===== src/rtl/mult_seq.sv =====
`default_nettype none
// ============================================================================
//  Module      : mult_seq
//  Description : Sequential shift-add multiplier. Computes a 2*WIDTH-bit
//                product of two WIDTH-bit operands in WIDTH iterations.
//                Optional macro MULT_SEQ_SIGNED_EN adds a signed_op input:
//                signed_op=1 selects a two's-complement multiply, 0 unsigned.
//  Revision    : 1.0  - initial release
// ============================================================================
module mult_seq #(
    parameter int WIDTH = 32
) (
    input  logic             clk,
    input  logic             rst,
    input  logic             start,
    input  logic [WIDTH-1:0] dataA,
    input  logic [WIDTH-1:0] dataB,
`ifdef MULT_SEQ_SIGNED_EN
    input  logic             signed_op,
`endif
    output logic             busy,
    output logic             done,
    output logic [WIDTH-1:0] hi,
    output logic [WIDTH-1:0] lo
);

    // Iteration counter is 5 bits; the last RUN cycle is the one where it
    // reads WIDTH-1, and for WIDTH=32 it wraps back to 0 on that edge.
    localparam logic [4:0] c_LAST = 5'(WIDTH - 1);

    typedef enum logic [1:0] {
        ST_IDLE = 2'd0,
        ST_RUN  = 2'd1,
        ST_DONE = 2'd2
    } state_t;

    state_t               r_state;
    state_t               w_state_nxt;
    logic [4:0]           r_cnt;
    logic [WIDTH-1:0]     r_mcand;
    logic [2*WIDTH-1:0]   r_prod;
    logic [WIDTH-1:0]     r_hi;
    logic [WIDTH-1:0]     r_lo;

    logic [WIDTH-1:0]     w_addend;
    logic [WIDTH:0]       w_sum;
    logic [2*WIDTH-1:0]   w_shift;
    logic [2*WIDTH-1:0]   w_final;
    logic [WIDTH-1:0]     w_a_mag;
    logic [WIDTH-1:0]     w_b_mag;
    logic                 w_neg;

    // One shift-add step: conditional add into the upper half keeping the
    // carry, then shift the whole register right with the carry as new MSB.
    assign w_addend = r_prod[0] ? r_mcand : '0;
    assign w_sum    = {1'b0, r_prod[2*WIDTH-1:WIDTH]} + {1'b0, w_addend};
    assign w_shift  = {w_sum, r_prod[WIDTH-1:1]};

`ifdef MULT_SEQ_SIGNED_EN
    logic r_neg;

    // Signed mode multiplies magnitudes and fixes the sign at the end.
    assign w_a_mag = (signed_op && dataA[WIDTH-1]) ? -dataA : dataA;
    assign w_b_mag = (signed_op && dataB[WIDTH-1]) ? -dataB : dataB;
    assign w_neg   = signed_op && (dataA[WIDTH-1] ^ dataB[WIDTH-1]);
    assign w_final = r_neg ? -w_shift : w_shift;

    // Sign-correction flag captured with the operands.
    always_ff @(posedge clk) begin
        if (rst) begin
            r_neg <= 1'b0;
        end else if (r_state == ST_IDLE && start) begin
            r_neg <= w_neg;
        end
    end
`else
    assign w_a_mag = dataA;
    assign w_b_mag = dataB;
    assign w_neg   = 1'b0;
    assign w_final = w_shift;
`endif

    // State register.
    always_ff @(posedge clk) begin
        if (rst) begin
            r_state <= ST_IDLE;
        end else begin
            r_state <= w_state_nxt;
        end
    end

    // Next-state logic and status outputs decoded from the current state.
    always_comb begin
        w_state_nxt = r_state;
        busy        = 1'b0;
        done        = 1'b0;
        case (r_state)
            ST_IDLE: begin
                if (start) w_state_nxt = ST_RUN;
            end
            ST_RUN: begin
                busy = 1'b1;
                if (r_cnt == c_LAST) w_state_nxt = ST_DONE;
            end
            ST_DONE: begin
                done        = 1'b1;
                w_state_nxt = ST_IDLE;
            end
            default: w_state_nxt = ST_IDLE;
        endcase
    end

    // Datapath: operand capture, iteration, and result publication.
    // hi/lo only change on the edge that completes the last iteration, so
    // partial sums never appear on the outputs.
    always_ff @(posedge clk) begin
        if (rst) begin
            r_cnt   <= '0;
            r_mcand <= '0;
            r_prod  <= '0;
            r_hi    <= '0;
            r_lo    <= '0;
        end else begin
            case (r_state)
                ST_IDLE: begin
                    if (start) begin
                        r_mcand <= w_a_mag;
                        r_prod  <= {{WIDTH{1'b0}}, w_b_mag};
                        r_cnt   <= '0;
                    end
                end
                ST_RUN: begin
                    r_prod <= w_shift;
                    r_cnt  <= r_cnt + 5'd1;
                    if (r_cnt == c_LAST) begin
                        {r_hi, r_lo} <= w_final;
                    end
                end
                default: ;
            endcase
        end
    end

    assign hi = r_hi;
    assign lo = r_lo;

endmodule
`default_nettype wire


===== config.mk =====
export PLATFORM = ihp-sg13g2
export DESIGN_NAME = mult_seq
export DESIGN_NICKNAME = d
export VERILOG_FILES = /design/src/rtl/mult_seq.sv
export SDC_FILE = /design/constraint.sdc
export NUM_CORES = 1
export LEC_CHECK = 0
export ABC_AREA = 1
export BUFFER_PORTS_ARGS = -buffer_cell sg13g2_buf_2
export CAP_MARGIN = 20
export CELL_PAD_IN_SITES_DETAIL_PLACEMENT = 2
export CELL_PAD_IN_SITES_GLOBAL_PLACEMENT = 2
export CORE_MARGIN = 22
export CORE_UTILIZATION = 38
export CTS_BUF_LIST = sg13g2_buf_4
export DETAILED_ROUTE_END_ITERATION = 10
export HOLD_SLACK_MARGIN = 0.02
export PLACE_DENSITY_LB_ADDON = 0.1
export RECOVER_POWER = 25
export SLEW_MARGIN = 20
export SYNTH_ARGS = -nofsm -noshare
export SYNTH_HDL_FRONTEND = slang
export SYNTH_SLANG_ARGS = --single-unit

===== constraint.sdc =====
create_clock -name clk -period 2.65 [get_ports clk]
set_input_delay 0.265 -clock clk [delete_from_list [all_inputs] [get_ports clk]]
set_output_delay 0.265 -clock clk [all_outputs]
set_load 0.05 [all_outputs]

==> reports/results.tsv <==
metric	value	unit
synth_area_leaders	dfrbpq_1, a21oi_1, o21ai_1	
fillers	2780	
outcome	complete, but fails checks	
timing.final.crit_period	2424	ps
critPathMaxStageDelay	230	ps
syn_avg_cell_area	15.02	um^2
leakagePower	1362	nW
dp_hpwl	28950	um
arrival	2690	ps
die_area	60900	um^2
numClockSinks	167	
vdd_drop_max	4.346	mV
ys_ff_latch	167	
synth_top_cell_by_area	dfrbpq_1	
clock_latency	390	ps
rows	53	
yosysWarningCount	1	
drt-pass1-iter-count	4	
cap_viol_max_count	0	
die_width	246.8	um
fin_crit_sh	91.48	%
worstReg2RegEnd	r_prod[62]	
drive_gt1_share	12.75	%
grt_pass1_wl	57070	um
grt_use_total	7.915	%
drcViolationCount	0	
cts-root-buf	buf_4	
violations	max-fanout violations	
synth.distinct_cells	23	
path_class	reg2reg	
grt_pass1_vias	8699	
critPathCapture	r_prod[62]	
hold_path_class	in2reg	
r2r_cells	32	
critPathRequiredTime	2910	ps
clk_path_buf_depth	3	
p_per_area	273.1	nW/um^2
setup_viol	0	
pre_cts_ws	45.86	ps
synthCells	1040	
maxSlewViolCount	0	
nets	1513	
critPathLaunchType	register	
numCtsBuffers	49	
vias	7658	
crit_start	r_prod[0]	
wl	36520	um
die_height	246.8	um
crit_top_cell	nand2_2	
ys_seq_area_share	52.36	%
reg2reg_from	r_prod[0]	
reg2reg_setup_slack	230	ps
max_slew_margin	88.56	%
stdcell_area	19210	um^2
antenna_found_initial	0	
path_clk_slew	50	ps
worstMarginPinSlew	286.9	ps
syn-cell-area	15630	um^2
setup_slack	225.7	ps
area_growth	22.93	%
taps	0	
hold_violations	0	
clock_skew	12.75	ps
antenna_cells	0	
gp_congestion	0.5139	
drt_iter0_markers	225	
initial_core_util	38.50	%
viasPerCell	5.278	
port_buffers	132	
cts.htree.levels	5	
total_power	5.245	mW
synth_top_cell_area_share	52.36	%
endpoint_kind	register	
grt_max_degree	17	
crit_slowest_cell	dfrbpq_2	
cts_tree	built	
drv_fanout	1	
post_drt_wl_per_cell	25.17	um
critPathMaxFanout	8	
dpl_cell_area	18290	um^2
antenna_left	0	
num_io_pins	133	
coreArea	40580	um^2
grt_remaining_overflow	0	
max_freq	412.5	MHz
==> state kept, by name (all words and copies together) (netlist names) <==
signal / cells
lo: 32
r_state: 2
r_cnt: 5
r_mcand: 32
r_prod: 64
hi: 32
==> report_power, final <==
part	switching, mW	total [mW]	internal (mW)
registers	0.0315	3.54	3.51
clock network	0.651	1.34	0.684
logic	0.251	0.369	0.118
total	0.933	5.25	4.31
==> per-stage QoR <==
stage                     setup TNS (ps)  instances  util, %  hold slack (ps)
after global placement                 0       1372    45.06            291.3
after detailed placement               0       1372    45.06            296.2
final                                  0       1451    47.34            78.66
after floorplan                        0       1206        -            275.9
after global routing              -41.61       1451    47.34            29.48
after CTS                              0       1434    47.15            22.39
==> critical path: cells and delay by family (launching register included) <==
kind / cells / cell delay [ps]
flops: 1 / 230
compound gates: 3 / 320
simple gates: 29 / 1740
==> final cells by class <==
cell class | instances | area (um^2) | area share (%)
Tie cell | 167 | 1212 | 6.310
Sequential cell | 167 | 8183 | 42.60
Clock buffer | 49 | 711.2 | 3.703
Timing Repair Buffer | 255 | 2121 | 11.04
Clock inverter | 7 | 38.10 | 0.1984
Multi-Input combinational cell | 685 | 6283 | 32.71
Inverter | 121 | 660.4 | 3.438
==> routing by layer <==
layer	wire [um]	share of wire [%]	GRT usage (%)	vias up
Metal2	20460	56	19.59	3412
Metal1	-	-	-	4208
Metal5	0	0	0	-
Metal4	274	0.75	0.08556	0
Metal3	15790	43	12.72	38
==> what timing repair did <==
item | 4_1_cts | 5_1_grt
endpoints found under the hold margin | 6 | 5
hold buffers | 6 | 5
setup buffers | 0 | 12
resized for setup | 0 | 3
setup endpoints to repair | 0 | 16
==> cells in the final DEF (no fill, tap or decap), drive strengths merged <==
cell type	count
buf	293
a21oi	218
tiehi	167
dfrbpq	167
o21ai	153
inv	128
nand2	107
nor2	77
nand2b	41
nor3	26
nand3	17
xor2	16
xnor2	12
dlygate4sd3	11
nor2b	6
and3	6
a221oi	4
and2	1
a21o	1
==> cell usage after synthesis <==
library cell,instances
nand3_1,17
nand2_2,49
xor2_1,16
nor2b_1,6
buf_1,63
a221oi_1,4
dfrbpq_1,167
nor2_1,77
and3_1,6
xnor2_1,12
buf_8,1
a21oi_2,3
tiehi,1
and2_1,1
a21o_1,1
a21oi_1,215
nand2b_2,1
nand2b_1,40
o21ai_1,153
buf_2,2
nand2_1,58
nor3_1,26
inv_1,121
==> how the worst min path moves through the flow <==
stage / depth (start not counted) / slack, ps / end / start
floorplan: 2 / 280 / r_mcand[4] / r_mcand[4]
global placement: 2 / 290 / r_cnt[3] / r_cnt[3]
detailed placement: 2 / 300 / r_prod[45] / r_prod[45]
CTS: 3 / 20 / r_mcand[8] / dataA[8]
global route: 3 / 30 / r_prod[26] / dataB[26]
finish: 3 / 80 / r_mcand[26] / dataA[26]
==> cells by family after synthesis <==
logic type      share of synthesized area, %
buf+inv                                7.408
compound gates                         22.10
xor+xnor                               2.601
flops                                  52.36
other cells                          0.04645
simple gates                           15.49
Power figures use the tool's default switching activity.
